`src/rtl/uart_pkg.sv`:
```
`timescale 1ns/1ps
`default_nettype none
// ============================================================================
// Module   : uart_pkg
// Purpose  : Shared constants, FSM state encoding and baud helper for the
//            FIFO-to-UART sender and its byte serialiser.
// Revision : 1.0 - initial release
// ============================================================================
package uart_pkg;

  // Start bit + 8 data bits + stop bit
  localparam int FRAME_BITS = 10;

  // One-hot state encodings of the sender FSM
  localparam logic [5:0] S_IDLE    = 6'b000001;
  localparam logic [5:0] S_RD_REQ  = 6'b000010;
  localparam logic [5:0] S_RD_WAIT = 6'b000100;
  localparam logic [5:0] S_LOAD    = 6'b001000;
  localparam logic [5:0] S_SEND    = 6'b010000;
  localparam logic [5:0] S_NEXT    = 6'b100000;

  typedef enum logic [5:0] {
    ST_IDLE    = S_IDLE,
    ST_RD_REQ  = S_RD_REQ,
    ST_RD_WAIT = S_RD_WAIT,
    ST_LOAD    = S_LOAD,
    ST_SEND    = S_SEND,
    ST_NEXT    = S_NEXT
  } state_t;

  // Clocks per UART bit (integer division, truncating)
  function automatic int bps_cnt(input int clk_freq, input int uart_bps);
    return clk_freq / uart_bps;
  endfunction

endpackage
`default_nettype wire

```
`src/rtl/uart_byte_serializer.sv`:
```
`timescale 1ns/1ps
`default_nettype none
// ============================================================================
// Module   : uart_byte_serializer
// Purpose  : Shifts one byte out as an 8N1 frame (start 0, LSB first, stop 1).
//            A load pulse starts the frame; txd falls on the following cycle.
//            frame_end flags the last cycle of the stop bit.
// Revision : 1.0 - initial release
// ============================================================================
module uart_byte_serializer
  import uart_pkg::*;
#(
  parameter int BPS_CNT = 434
) (
  input  logic       sys_clk,
  input  logic       sys_rst,
  input  logic       load,
  input  logic [7:0] din,
  output logic       txd,
  output logic       frame_end
);

  // A baud divide of 1 still needs a one-bit counter that is permanently 0
  localparam int               CNT_W    = (BPS_CNT > 1) ? $clog2(BPS_CNT) : 1;
  localparam logic [CNT_W-1:0] CNT_LAST = CNT_W'(BPS_CNT - 1);
  localparam logic [3:0]       IDX_LAST = 4'(FRAME_BITS - 1);

  logic [CNT_W-1:0] baud_cnt;
  logic [3:0]       bit_idx;   // 0 = start, 1..8 = data, 9 = stop
  logic [7:0]       shift_reg;
  logic             active;
  logic             bit_end;

  assign bit_end   = active && (baud_cnt == CNT_LAST);
  assign frame_end = bit_end && (bit_idx == IDX_LAST);

  // Baud counter, bit index and shift register; txd is registered so it
  // changes only on bit boundaries
  always_ff @(posedge sys_clk) begin
    if (sys_rst) begin
      txd       <= 1'b1;
      active    <= 1'b0;
      baud_cnt  <= '0;
      bit_idx   <= '0;
      shift_reg <= '0;
    end else if (load) begin
      shift_reg <= din;
      txd       <= 1'b0;
      active    <= 1'b1;
      baud_cnt  <= '0;
      bit_idx   <= '0;
    end else if (active) begin
      if (bit_end) begin
        baud_cnt <= '0;
        if (bit_idx == IDX_LAST) begin
          active  <= 1'b0;
          bit_idx <= '0;
          txd     <= 1'b1;
        end else begin
          bit_idx <= bit_idx + 4'd1;
          if (bit_idx < 4'd8) begin
            txd       <= shift_reg[0];
            shift_reg <= {1'b0, shift_reg[7:1]};
          end else begin
            txd <= 1'b1;
          end
        end
      end else begin
        baud_cnt <= baud_cnt + 1'b1;
      end
    end
  end

endmodule
`default_nettype wire

```
`src/rtl/fifo_uart_sender.sv`:
```
`timescale 1ns/1ps
`default_nettype none
// ============================================================================
// Module   : fifo_uart_sender
// Purpose  : On start, pops BURST_LEN bytes from a 1-cycle-latency FIFO and
//            sends each as an 8N1 UART frame. Reports busy, a done pulse and
//            the number of bytes fully sent.
// Revision : 1.0 - initial release
// ============================================================================
module fifo_uart_sender
  import uart_pkg::*;
#(
  parameter int CLK_FREQ  = 50000000,
  parameter int UART_BPS  = 115200,
  parameter int BURST_LEN = 256
) (
  input  logic       sys_clk,
  input  logic       sys_rst,
  input  logic       start,
  input  logic       fifo_empty,
  output logic       fifo_rd_en,
  input  logic [7:0] fifo_dout,
  output logic       uart_txd,
  output logic       busy,
  output logic       done,
  output logic [8:0] byte_cnt
);

  localparam int         BPS_CNT    = bps_cnt(CLK_FREQ, UART_BPS);
  localparam logic [8:0] BURST_LAST = 9'(BURST_LEN);

  state_t     state;
  logic       load;
  logic       frame_end;
  logic [8:0] cnt_next;

  assign cnt_next = byte_cnt + 9'd1;

  // The read strobe qualifies RD_REQ with the live empty flag so an empty
  // FIFO is never popped; it lasts exactly the one RD_REQ cycle that leaves.
  assign fifo_rd_en = (state == ST_RD_REQ) && !fifo_empty;

  // fifo_dout is valid from RD_WAIT onward and held, so LOAD captures it
  assign load = (state == ST_LOAD);

  uart_byte_serializer #(
    .BPS_CNT (BPS_CNT)
  ) u_serializer (
    .sys_clk   (sys_clk),
    .sys_rst   (sys_rst),
    .load      (load),
    .din       (fifo_dout),
    .txd       (uart_txd),
    .frame_end (frame_end)
  );

  // Burst sequencing FSM with registered busy/done/byte_cnt; a start that
  // coincides with the done pulse is treated as arriving while still busy
  always_ff @(posedge sys_clk) begin
    if (sys_rst) begin
      state    <= ST_IDLE;
      busy     <= 1'b0;
      done     <= 1'b0;
      byte_cnt <= '0;
    end else begin
      done <= 1'b0;
      case (state)
        ST_IDLE: begin
          if (start && !done) begin
            state    <= ST_RD_REQ;
            busy     <= 1'b1;
            byte_cnt <= '0;
          end
        end
        ST_RD_REQ: begin
          if (!fifo_empty) state <= ST_RD_WAIT;
        end
        ST_RD_WAIT: state <= ST_LOAD;
        ST_LOAD:    state <= ST_SEND;
        ST_SEND: begin
          if (frame_end) state <= ST_NEXT;
        end
        ST_NEXT: begin
          byte_cnt <= cnt_next;
          if (cnt_next == BURST_LAST) begin
            state <= ST_IDLE;
            busy  <= 1'b0;
            done  <= 1'b1;
          end else begin
            state <= ST_RD_REQ;
          end
        end
        default: begin
          state <= ST_IDLE;
          busy  <= 1'b0;
        end
      endcase
    end
  end

endmodule
`default_nettype wire

```
`config.mk`:
```
export PLATFORM = asap7
export DESIGN_NAME = fifo_uart_sender
export DESIGN_NICKNAME = d
export VERILOG_FILES = /design/src/rtl/uart_pkg.sv /design/src/rtl/uart_byte_serializer.sv /design/src/rtl/fifo_uart_sender.sv
export SDC_FILE = /design/constraint.sdc
export NUM_CORES = 1
export LEC_CHECK = 0
export BUFFER_PORTS_ARGS = -buffer_cell BUFx3_ASAP7_75t_R
export CAP_MARGIN = 20
export CORE_MARGIN = 1
export CORE_UTILIZATION = 35
export CORNER = BC
export DETAILED_ROUTE_END_ITERATION = 12
export PLACE_DENSITY = 0.65
export SYNTH_ARGS = -nofsm -noshare
export SYNTH_HDL_FRONTEND = slang
export SYNTH_SLANG_ARGS = --single-unit
```
`constraint.sdc`:
```
# times in ps, capacitances in fF
create_clock -name sys_clk -period 270 [get_ports sys_clk]
set_input_delay 81 -clock sys_clk [delete_from_list [all_inputs] [get_ports sys_clk]]
set_output_delay 81 -clock sys_clk [all_outputs]
set_load 3 [all_outputs]
```
======== Word-level counts from Yosys, hierarchy flattened ========
Cells that the tools add are included.
operators by class
  reductions and logical operators ........ 19
  bitwise operators ....................... 2
  order comparisons ....................... 1
  multiplexer cells ....................... 27
  equal/unequal tests ..................... 14
  $add $sub $neg .......................... 3
operators with widths
  cell                   count
  $mux W8                5
  $pmux W6 S6            1
  $add A9 B1 Y9 const B  2
  $eq A9 B9 Y1 const B   2
  $mux W6                3
  $mux W9                2
  $pmux W9 S2            1
  $mux W1                12
  $ne A2 B2 Y1 const B   5
  $reduce_bool A2 Y1     4
  $eq A6 B1 Y1 const B   1
  $eq A6 B2 Y1 const B   1
  $eq A6 B3 Y1 const B   1
  $eq A6 B4 Y1 const B   1
  $eq A6 B5 Y1 const B   1
  $eq A6 B6 Y1 const B   1
  $reduce_and A2 Y1      3
  $reduce_and A3 Y1      2
  $add A4 B1 Y4 const B  1
  $eq A4 B4 Y1 const B   1
  $logic_and A1 B1 Y1    4
  $lt A4 B4 Y1 const B   1
  $mux W4                1
  $reduce_and A4 Y1      1
  6 further kinds        9
word-level totals
  register bits ........................... 40
  input port bits ......................... 12
  logic and storage cells ................. 75

======== Depth between registers and ports, before layout ========
Gate-level depths: netlist of the first run.
  depth in word-level cells ............... 6
  gate-level depth with buffers ........... 7

======== Hierarchy ========
From an unflattened synthesis of the first run, not the netlist that was laid out.
unflattened totals
  cell total of the unflattened synthesis .. 256
  area, all modules ....................... 31.770 um^2
by module, submodules not included
  module                sequential area each (um^2)  area an instance (um^2)  times used  cells each
  uart_byte_serializer  6.707                        17.948                   1           143
  fifo_uart_sender      4.957                        13.822                   1           113

======== Least setup slack after synthesis of the first run ========
OpenSTA, ideal clock, no wires.
  path kind ............................... flip-flop to output port
  from .................................... register state[5]
  to ...................................... output port fifo_rd_en
  buffers on the path ..................... 1
  setup slack ............................. 65.3 ps
  required time ........................... 189.0 ps
  arrival ................................. 123.7 ps
  stages on the path, launching flop included .. 5
  cells stage by stage .................... DFFHQNx1 BUFx2 AND4x1 AND3x1 AND2x2
between the ends
  longest elaborated chain between the ends .. 2
RTL lines
  element                 RTL line                source
  from (decl)             fifo_uart_sender.sv:32  state_t state;
  from (signal assigned)  fifo_uart_sender.sv:61  state <= ST_IDLE;
  from (signal assigned)  fifo_uart_sender.sv:70  state <= ST_RD_REQ;
  from (signal assigned)  fifo_uart_sender.sv:76  if (!fifo_empty) state <= ST_RD_WAIT;
  $eq A6 B2 Y1            fifo_uart_sender.sv:41  assign fifo_rd_en = (state == ST_RD_REQ) && !fifo_empty;
  $logic_and A1 B1 Y1     fifo_uart_sender.sv:41
  to (decl)               fifo_uart_sender.sv:21  output logic fifo_rd_en,
Every way passes these cells.

======== Worst setup path in the final report of the first run ========
  from .................................... register state[3]
  to ...................................... output port fifo_rd_en
Same word-level chain as after synthesis.

==> summary.txt, run 1 <==
Clock tree
  • TritonCTS clock tree: done
  • CTS sink cnt: 40
  • Post-CTS sizing: 0
  • H-tree depth: 2
  • Hold buffer count at cts: 0
  • Max clock buf depth: 2
  • Clock slew at reported path FFs: 25 ps
  • Root buf cell: BUFx2
  • Worst skew pair latency: 39 ps
  • Postcts setup bufs: 0
  • Total CTS buffers: 5

Floorplan
  • Initial core utilization: 0.3567
  • DIE AREA: 128.2 µm²
  • Rows: 34
  • Chip width: 11.32 µm
  • Core area: 85.26 µm²
  • Chip height: 11.32 µm
  • Top Ports: 25

Min path
  • WHS Path Cells: 1
  • Hold path start: busy$_SDFFE_PP0P_
  • Sink of the worst hold path: busy$_SDFFE_PP0P_
  • Min-delay worst type: reg -> reg

Global route
  • First-pass GRT wire length: 847 µm
  • Largest net degree at the start of global routing: 19
  • GRT Total Usage: 0.05137
  • Gr ovfl total: 0
  • Vias in the first global route: 2023

STA
  • Final setup viols: 0
  • Least-Margin Pin Slew: 58.70 ps
  • Fin. Hold Viols: 0
  • RSZ-0062 raised after global routing: no
  • Max Slew Vio Count: 0
  • Fmax: 3838 MHz
  • Max_slew headroom: 0.8166
  • Fin crit share: 0.9651
  • Min Tclk post-route: 260.6 ps
  • Clock skew: 3.067 ps
  • Final TNS setup: 0 ps

Placed design
  • Gpl congestion: 0.5152
  • IO buf count: 24
  • Detail Placement HPWL: 375.7 µm
  • Placement-stage cell area: 34.02 µm²

Setup path
  • WP data required: 189 ps
  • Reg2Reg Setup Slack: 59 ps
  • CP Class: reg -> out
  • Critical R2R Capture: state[3]$_SDFFE_PP0P_
  • Cells along the critical path: AND4x1 > AND3x1 > AND2x2 > BUFx3
  • Worst R2R Start: u_serializer.active$_SDFF_PP0_
  • Worst-case reg-to-reg path depth: 5
  • Largest stage delay on the critical path: 53 ps
  • CP max-delay cell: DFFHQNx1
  • CP Capture Type: output port
  • Worst setup SP type: flip-flop
  • Critical Path Fanout Max: 6
  • CP arrival: 180 ps

Cells and area
  • Nets: 279
  • Filler cell count: 432
  • Share of cells above drive strength 1: 0.2884
  • Core Util, Final: 0.4060
  • Post-route cell area: 34.61 µm²
  • Area grow syn2layout: 13.81%
  • Diode count: 0

Detailed routing
  • DR vias/cell: 6.293
  • Post-Route WL: 498 µm
  • Average wire per standard cell: 1.487 µm
  • Via count: 2108
  • DRT Pass-1 Iters: 3
  • DR DRC count: 0
  • Final antenna-violating net count: 0
  • DR iter-0 viols: 48

Logic synthesis
  • Synthesized flop and latch total: 40
  • Post-synthesis instance total: 242
  • Syn nets: 254
  • Synth cell types: 33
  • Syn Std Cell Area: 30.41 µm²
  • Synth warnings: 1
  • Synth Area per Inst: 0.1257 µm²
  • Sequential fraction of the synthesis area: 0.3835

Power and ir drop
  • Power Density: 11790 nW/µm²
  • Pleak: 0.02173 µW
  • Max VDD drop: 2.879 mV

Flow run
  • Max cap viols: 0

Run status
  • Outcome: finished clean
## placed cells by master (no fill, tap or decap), types with 6 or more instances in the layout
master    Yosys  routed
DFFHQNx1     40      40
AND2x2       19      19
OR4x1         6       6
AND3x1       18      18
OR3x1         8       8
OR5x1         6       6
INVx1        35      35
AND4x1       11      11
BUFx3         1      27
NOR2x1        8       8
AOI21x1      10      10
NAND2x1      23      23
OR2x2         6       6
AO221x1       7       7
## cell type report
| cell class | instances | area (µm²) | area share |
|---|---|---|---|
| Multi-Input combinational cell | 158 | 16.48 | 0.4760 |
| Timing Repair Buffer | 27 | 2.362 | 0.06824 |
| Tap cell | 68 | 1.983 | 0.05729 |
| Sequential cell | 40 | 11.66 | 0.3370 |
| Inverter | 35 | 1.531 | 0.04423 |
| Clock buffer | 7 | 0.5978 | 0.01727 |
## worst max-delay path: cells and delay by family (launching register included)
| kind | cells | cell delay (ps) |
|---|---|---|
| AND/OR/NAND/NOR | 3 | 73 |
| buffers and inverters | 1 | 14 |
| flip-flops | 1 | 53 |
## how the worst max path moves through the flow
stage | start | endpoint | slack (ps) | cells past startpoint
detailed placement | state[3]$_SDFFE_PP0P_ | fifo_rd_en | 55 | 4
global route | state[3]$_SDFFE_PP0P_ | fifo_rd_en | 3 | 4
global placement | state[3]$_SDFFE_PP0P_ | fifo_rd_en | 57 | 4
CTS | state[3]$_SDFFE_PP0P_ | fifo_rd_en | 9 | 4
floorplan | state[5]$_SDFFE_PP0P_ | fifo_rd_en | 65 | 4
finish | state[3]$_SDFFE_PP0P_ | fifo_rd_en | 9 | 4
## cell usage after synthesis
library cell,count,area (µm²)
OR4x2,1,0.1166
AOI211x1,3,0.5249
BUFx2,7,0.5103
AND4x1,11,1.123
AO32x1,1,0.1166
AND2x2,19,1.662
OR5x1,6,0.6998
OR4x1,6,0.6124
AO21x2,1,0.1021
INVx1,35,1.531
AND5x1,1,0.1166
NAND2x1,23,2.012
AOI221x1,1,0.2041
BUFx3,1,0.08748
AND3x1,18,1.575
OA211x2,3,0.3499
DFFHQNx1,40,11.66
AO221x1,7,1.021
OA21x2,5,0.5103
OAI21x1,5,0.5832
NOR3x1,1,0.1604
XNOR2x2,3,0.4811
AOI21x1,10,1.166
OR5x2,1,0.1312
NAND3x1,1,0.1604
BUFx6f,1,0.1458
OR3x4,1,0.1312
OR2x2,6,0.5249
NOR2x1,8,0.6998
XOR2x2,2,0.3208
AO21x1,5,0.4374
OR3x1,8,0.6998
AO31x2,1,0.2333
## layer usage
| layer | up-vias | global-route usage | part of all wire | routed length (µm) |
|---|---|---|---|---|
| M2 | 1124 | 0.1173 | 0.45 | 223 |
| M1 | 886 | - | - | - |
| M6 | 0 | 0 | 0 | 0 |
| M4 | 19 | 0.01478 | 0.050 | 25 |
| M5 | 0 | 0.01999 | 0.036 | 18 |
| M7 | - | 0 | 0 | 0 |
| M3 | 79 | 0.09936 | 0.46 | 231 |
## per-stage QoR
| step | setup slack, ps | power [µW] | std cells | hold WS (ps) |
|---|---|---|---|---|
| after floorplan | 65.25 | 290.8 | 242 | 35.13 |
| after global placement | 56.89 | 302.6 | 328 | 36.01 |
| after detailed placement | 55.48 | 302.7 | 328 | 36.57 |
| after CTS | 8.701 | 411.8 | 335 | 37.34 |
| after global routing | 2.968 | 421.2 | 335 | 38.65 |
| final | 9.418 | 408.2 | 335 | 36.68 |
## cell families after synthesis
group           Yosys count  synth area share
flops                    40            0.3835
compound gates           42            0.1726
buf+inv                  44           0.07478
simple gates            111            0.3428
xor+xnor                  5           0.02637
## power breakdown
group	switching, µW	internal, µW	leakage [µW]
clock	71.9	42.9	0.000391
sequential	5.70	229	0.00652
combinational	31.3	27.7	0.0148
total	109	299	0.0217
No activity file was read; power rests on OpenSTA's default activity.
==> run 2, diff against run 1 <==
clock period = 240 ps   (was 270 ps; I/O delays follow)
==> run 2 against run 1 <==
Effect of this change:
- register-to-register slack lost 31 ps
- first-iteration DRC count shrank 19%
- setup slack lost 7.4 ps
- core utilization grew 1.9 points
- die area is the same
- sequential power grew 12%
- final area grew 4.7%
- clock power grew 77%
- sequential share of layout area shrank 1.5 points
- largest power group unchanged
- highest routed layer unchanged
==> summary.txt, run 2 (synthesized netlist as in run 1, its figures left out) <==
Floorplan
  • Rows: 34 (unchanged)
  • Core area: 85.26 µm² (unchanged)
  • Chip width: 11.32 µm (unchanged)
  • Top Ports: 25 (unchanged)
  • Initial core utilization: 0.3567 (unchanged)
  • Chip height: 11.32 µm (unchanged)
  • DIE AREA: 128.2 µm² (unchanged)

Power and ir drop
  • Power Total: 542.6 µW (+33%)
  • Pleak: 0.02390 µW (+10%)
  • Combinational Power Share: 0.142 (-0.003)
  • Psw: 132.8 µW (+22%)
  • Clock power frac: 0.374 (+0.093)
  • Power Density: 14970 nW/µm² (+27%)
  • Reg power frac: 0.484 (-0.090)
  • Internal power: 409.9 µW (+37%)
  • Switching Share: 0.2447 (-0.02220)
  • Max VDD drop: 5.077 mV (+76%)

STA
  • Clock skew: 3.880 ps (+0.8128 ps)
  • Max Slew Vio Count: 0 (unchanged)
  • Fin crit share: 0.9915
  • RSZ-0062 raised after global routing: yes
  • Final setup margin: 2.050 ps (-7.367 ps)
  • Least-Margin Pin Slew: 58.46 ps (-0.2317 ps)
  • Fmax: 4203 MHz
  • Fin. Hold Viols: 0 (unchanged)
  • Min Tclk post-route: 237.9 ps
  • Max_slew headroom: 0.8173 (about the same)
  • Final setup viols: 0 (unchanged)

Placed design
  • Detail Placement HPWL: 389 µm (+3.5%)
  • Dpl ws: 29.96 ps (-25.53 ps)
  • Gpl congestion: 0.5018 (-2.6%)
  • IO buf count: 24 (unchanged)
  • Placement-stage cell area: 34.28 µm² (+0.77%)

Global route
  • Vias in the first global route: 2018 (-0.25%)
  • GRT Total Usage: 0.05346 (+0.002091)
  • First-pass GRT wire length: 869 µm (+2.6%)
  • Largest net degree at the start of global routing: 19 (unchanged)
  • Gr ovfl total: 0 (unchanged)

Detailed routing
  • DRT Pass-1 Iters: 4 (+1)
  • DR iter-0 viols: 39 (-19%)
  • DR DRC count: 0 (unchanged)
  • DR top layer: M5
  • Final antenna-violating net count: 0 (unchanged)
  • M4 WL: 35 µm (+40%)
  • M3 wire length: 249 µm (+7.8%)
  • DRT M2 WL: 223 µm (unchanged)
  • Via count: 2172 (+3.0%)
  • DR vias/cell: 6.241 (-0.81%)
  • Post-Route WL: 524 µm (+5.2%)
  • Average wire per standard cell: 1.506 µm (+1.3%)

Setup path
  • CP arrival: 166 ps (-14 ps)
  • Critical Path Fanout Max: 3 (-3)
  • CP Class: reg -> out
  • Critical R2R Capture: state[3]$_SDFFE_PP0P_
  • WP data required: 168 ps (-21 ps)
  • Worst R2R Start: u_serializer.active$_SDFF_PP0_
  • CP Capture Type: output port
  • Reg2Reg Setup Slack: 27 ps (-31 ps)
  • Worst-case reg-to-reg path depth: 5 (unchanged)
  • Worst setup SP type: flip-flop

Clock tree
  • Total CTS buffers: 5 (unchanged)
  • Clock slew at reported path FFs: 28 ps (+2 ps)
  • Worst skew pair latency: 40 ps (+2 ps)
  • Root buf cell: BUFx2
  • Max clock buf depth: 2 (unchanged)
  • TritonCTS clock tree: done
  • CTS sink cnt: 40 (unchanged)
  • Hold buffer count at cts: 0 (unchanged)
  • H-tree depth: 2 (unchanged)

Cells and area
  • Nets: 291 (+4.3%)
  • Filler cell count: 429 (-0.69%)
  • Share of cells above drive strength 1: 0.3250 (+0.03661)
  • Most frequent cells in the layout: DFFHQNx1 (39), BUFx3 (38), INVx1 (35)
  • Commonest non-fill, non-tap cell in the layout: DFFHQNx1
  • Area of the multi-input gates: 16.48 µm² (unchanged)
  • Diode count: 0 (unchanged)
  • FF+latch area: 11.68 µm² (+0.13%)
  • Area grow syn2layout: 19.18%
  • Post-route cell area: 36.25 µm² (+4.7%)

Min path
  • Sink of the worst hold path: busy$_SDFFE_PP0P_
  • Hold path start: busy$_SDFFE_PP0P_
  • WHS Path Cells: 1 (unchanged)
  • Min-delay worst type: reg -> reg

Run status
  • Outcome: finished clean

Flow run
  • Max cap viols: 0 (unchanged)
==> run 2: per-layer routing <==
layer  vias to the layer above  GRT usage
M1                         911          -
M2                        1152     0.1149
M3                          94     0.1097
M4                          15    0.01670
M5                           0    0.01899
M6                           0          0
M7                           -          0
==> run 2: worst max path at each step <==
stage	to	from	cells after the start	slack [ps]
after floorplan	state[3]$_SDFFE_PP0P_	u_serializer.active$_SDFF_PP0_	5	37
after global placement	state[3]$_SDFFE_PP0P_	u_serializer.active$_SDFF_PP0_	5	32
after detailed placement	state[3]$_SDFFE_PP0P_	u_serializer.active$_SDFF_PP0_	5	30
after CTS	fifo_rd_en	state[3]$_SDFFE_PP0P_	4	2
after global routing	fifo_rd_en	state[3]$_SDFFE_PP0P_	4	-4
final	fifo_rd_en	state[3]$_SDFFE_PP0P_	4	2
==> run 2: area by class of cell <==
cell class                 count  area share
multi-input combinational    158      0.4545
sequential                    40      0.3222
timing repair buffer          39     0.09574
tap                           68     0.05471
inverter                      35     0.04224
clock buffer                   7     0.02856
clock inverter                 1    0.002011
==> run 2: through the flow <==
stage / hold slack, ps / TNS (ps) / utilization / cells
floorplan: 35.13 / 0 / - / 242
global placement: 36.03 / 0 / 0.4020 / 331
detailed placement: 36.15 / 0 / 0.4020 / 331
CTS: 36.92 / 0 / 0.4203 / 344
global route: 39.31 / -4.061 / 0.4251 / 348
finish: 36.53 / 0 / 0.4251 / 348
==> run 2: critical path, cell delays in order, from the launching register on <==
cell      delay (ps)
DFFHQNx2          45
AND4x1            27
AND3x1            24
AND2x2            17
BUFx6f            12
==> run 2: power groups by stage <==
stage / Combinational [µW] / Sequential (µW) / Clock, µW
detailed placement: 67.1 / 274 / 0
CTS: 73.2 / 263 / 207
global route: 80.8 / 264 / 215
global placement: 67.2 / 274 / 0
finish: 76.9 / 263 / 203
floorplan: 53.8 / 273 / 0
==> run 2: timing repair <==
item / in CTS / in global routing
endpoints found under the setup margin: 1 / 1
resized for setup: 1 / 1
pin swaps: 1 / 3
setup buffers: 5 / 4
==> run 3, diff against run 2 <==
CORE_MARGIN = 2   (was 1)
==> run 3 against run 2 <==
Effect of this change:
- sequential share of layout area is 0.67 points higher
- highest routed layer unchanged
- global-route usage is 1.5 points lower
- critical path type unchanged
- maximum frequency is 0.41% lower
- critical endpoint unchanged
==> summary.txt, run 3 (synthesized netlist as in run 1, its figures left out) <==
Global route
  • GRT Total Usage: 0.03826 (-0.01520)
  • Vias in the first global route: 2028 (+0.50%)
  • Gr ovfl total: 0 (unchanged)
  • First-pass GRT wire length: 922 µm (+6.1%)
  • Largest net degree at the start of global routing: 13 (-6)

Detailed routing
  • DR DRC count: 0 (unchanged)
  • DRT M2 WL: 235 µm (+5.4%)
  • M4 WL: 39 µm (+11%)
  • Average wire per standard cell: 1.580 µm (+4.9%)
  • Final antenna-violating net count: 0 (unchanged)
  • DR vias/cell: 6.242 (about the same)
  • DR iter-0 viols: 46 (+18%)
  • DRT Pass-1 Iters: 2 (-2)
  • M3 wire length: 247 µm (-0.80%)
  • Post-Route WL: 542 µm (+3.4%)
  • Via count: 2141 (-1.4%)

Flow run
  • Max cap viols: 0 (unchanged)

Setup path
  • CP arrival: 167 ps (about the same)
  • CP Capture Type: output port
  • Critical Path Fanout Max: 5 (+2)
  • Worst setup SP type: flip-flop
  • CP Class: reg -> out
  • WP data required: 168 ps (about the same)

STA
  • Final setup viols: 0 (unchanged)
  • Min Tclk post-route: 238.9 ps (+0.9830 ps)
  • Max Slew Vio Count: 0 (unchanged)
  • Fin. Hold Viols: 0 (unchanged)
  • Least-Margin Pin Slew: 59.06 ps (+0.5979 ps)
  • Fmax: 4185 MHz (-0.41%)
  • Clock skew: 3.379 ps (-0.5016 ps)
  • Fin crit share: 0.9956 (+0.004096)
  • Final TNS setup: 0 ps (unchanged)
  • RSZ-0062 raised after global routing: yes
  • Max_slew headroom: 0.8154 (-0.001868)

Floorplan
  • Chip height: 13.32 µm (+18%)
  • Rows: 33 (-2.9%)
  • Core area: 82.27 µm² (-3.5%)
  • Top Ports: 25 (unchanged)
  • DIE AREA: 177.4 µm² (+38%)
  • Initial core utilization: 0.3697 (+0.01296)
  • Chip width: 13.32 µm (+18%)

Cells and area
  • Most frequent cells in the layout: DFFHQNx1 (39), BUFx3 (36), INVx1 (35)
  • Share of cells above drive strength 1: 0.3177 (-0.007310)
  • Area grow syn2layout: 16.73%
  • Nets: 289 (-0.69%)
  • Commonest non-fill, non-tap cell in the layout: DFFHQNx1
  • Filler cell count: 437 (+1.9%)
  • Fin cells: 343 (-1.4%)
  • Post-route cell area: 35.50 µm² (-2.1%)
  • Diode count: 0 (unchanged)
  • Core Util, Final: 0.4315 (+0.006405)

Power and ir drop
  • Power Density: 13160 nW/µm² (-12%)
  • Pleak: 0.02311 µW (-3.3%)
  • Max VDD drop: 2.907 mV (-43%)

Clock tree
  • Max clock buf depth: 2 (unchanged)
  • Worst skew pair latency: 39 ps (about the same)
  • H-tree depth: 2 (unchanged)
  • Root buf cell: BUFx2
  • Clock slew at reported path FFs: 25 ps (-3 ps)
  • Total CTS buffers: 5 (unchanged)
  • CTS sink cnt: 40 (unchanged)
  • Hold buffer count at cts: 0 (unchanged)
  • TritonCTS clock tree: done

Run status
  • Outcome: finished clean

Placed design
  • Placed Cells: 330 (-0.30%)
  • Placement-stage cell area: 34.31 µm² (about the same)
  • Detail Placement HPWL: 411 µm (+5.7%)
  • Gpl congestion: 0.5524 (+10%)
  • IO buf count: 24 (unchanged)

Min path
  • Min-delay worst type: reg -> reg
==> run 3: worst paths after layout <==
kind                                          from               endpoint  slack [ps]  cells after the start
min reg2reg                      busy$_SDFFE_PP0P_      busy$_SDFFE_PP0P_          36                      1
max reg2reg  u_serializer.baud_cnt[0]$_SDFFE_PP0P_  state[3]$_SDFFE_PP0P_          31                      5
max                          state[0]$_SDFFE_PP1P_             fifo_rd_en           1                      4
min                              busy$_SDFFE_PP0P_      busy$_SDFFE_PP0P_          36                      1
==> run 3: through the flow <==
stage                     total power, µW  hold slack (ps)  setup WS (ps)
after floorplan                     327.1            35.13          37.01
after global placement              341.0            36.02          31.27
after detailed placement            341.2            36.27          28.82
after CTS                           465.5            36.94         -3.784
after global routing                481.0            37.99         -5.794
final                               467.3            36.49          1.067
==> run 3: metal layers <==
layer	track usage	part of all wire
M3	0.07054	0.46
M7	0	0
M2	0.08893	0.43
M6	0	0
M5	0.01565	0.035
M4	0.01175	0.072
==> run 3: worst max-delay path: stages, from the launching register on <==
cell and delay, ps:
DFFHQNx1 49, AND4x1 28, AND3x1 22, AND2x2 16
BUFx6f 12
==> run 3: power breakdown <==
| part | internal [µW] | switching [µW] |
|---|---|---|
| combinational | 36.4 | 37.2 |
| sequential | 257 | 6.27 |
| clock | 48.3 | 81.9 |
| total | 342 | 125 |
==> run 3: final cells by class <==
class                   instances  area [µm²]  share of cell area
flip-flops and latches         40       11.68              0.3290
clock buffers                   7      0.5978             0.01684
multi-input cells             158       16.48              0.4641
inverters                      35       1.531             0.04312
repair buffers                 37       3.295             0.09281
well taps                      66       1.925             0.05421
==> run 3: repair_timing <==
action	CTS	global route
setup endpoints to repair	1	1
resized for setup	2	0
pin swaps	3	2
setup buffers	4	2
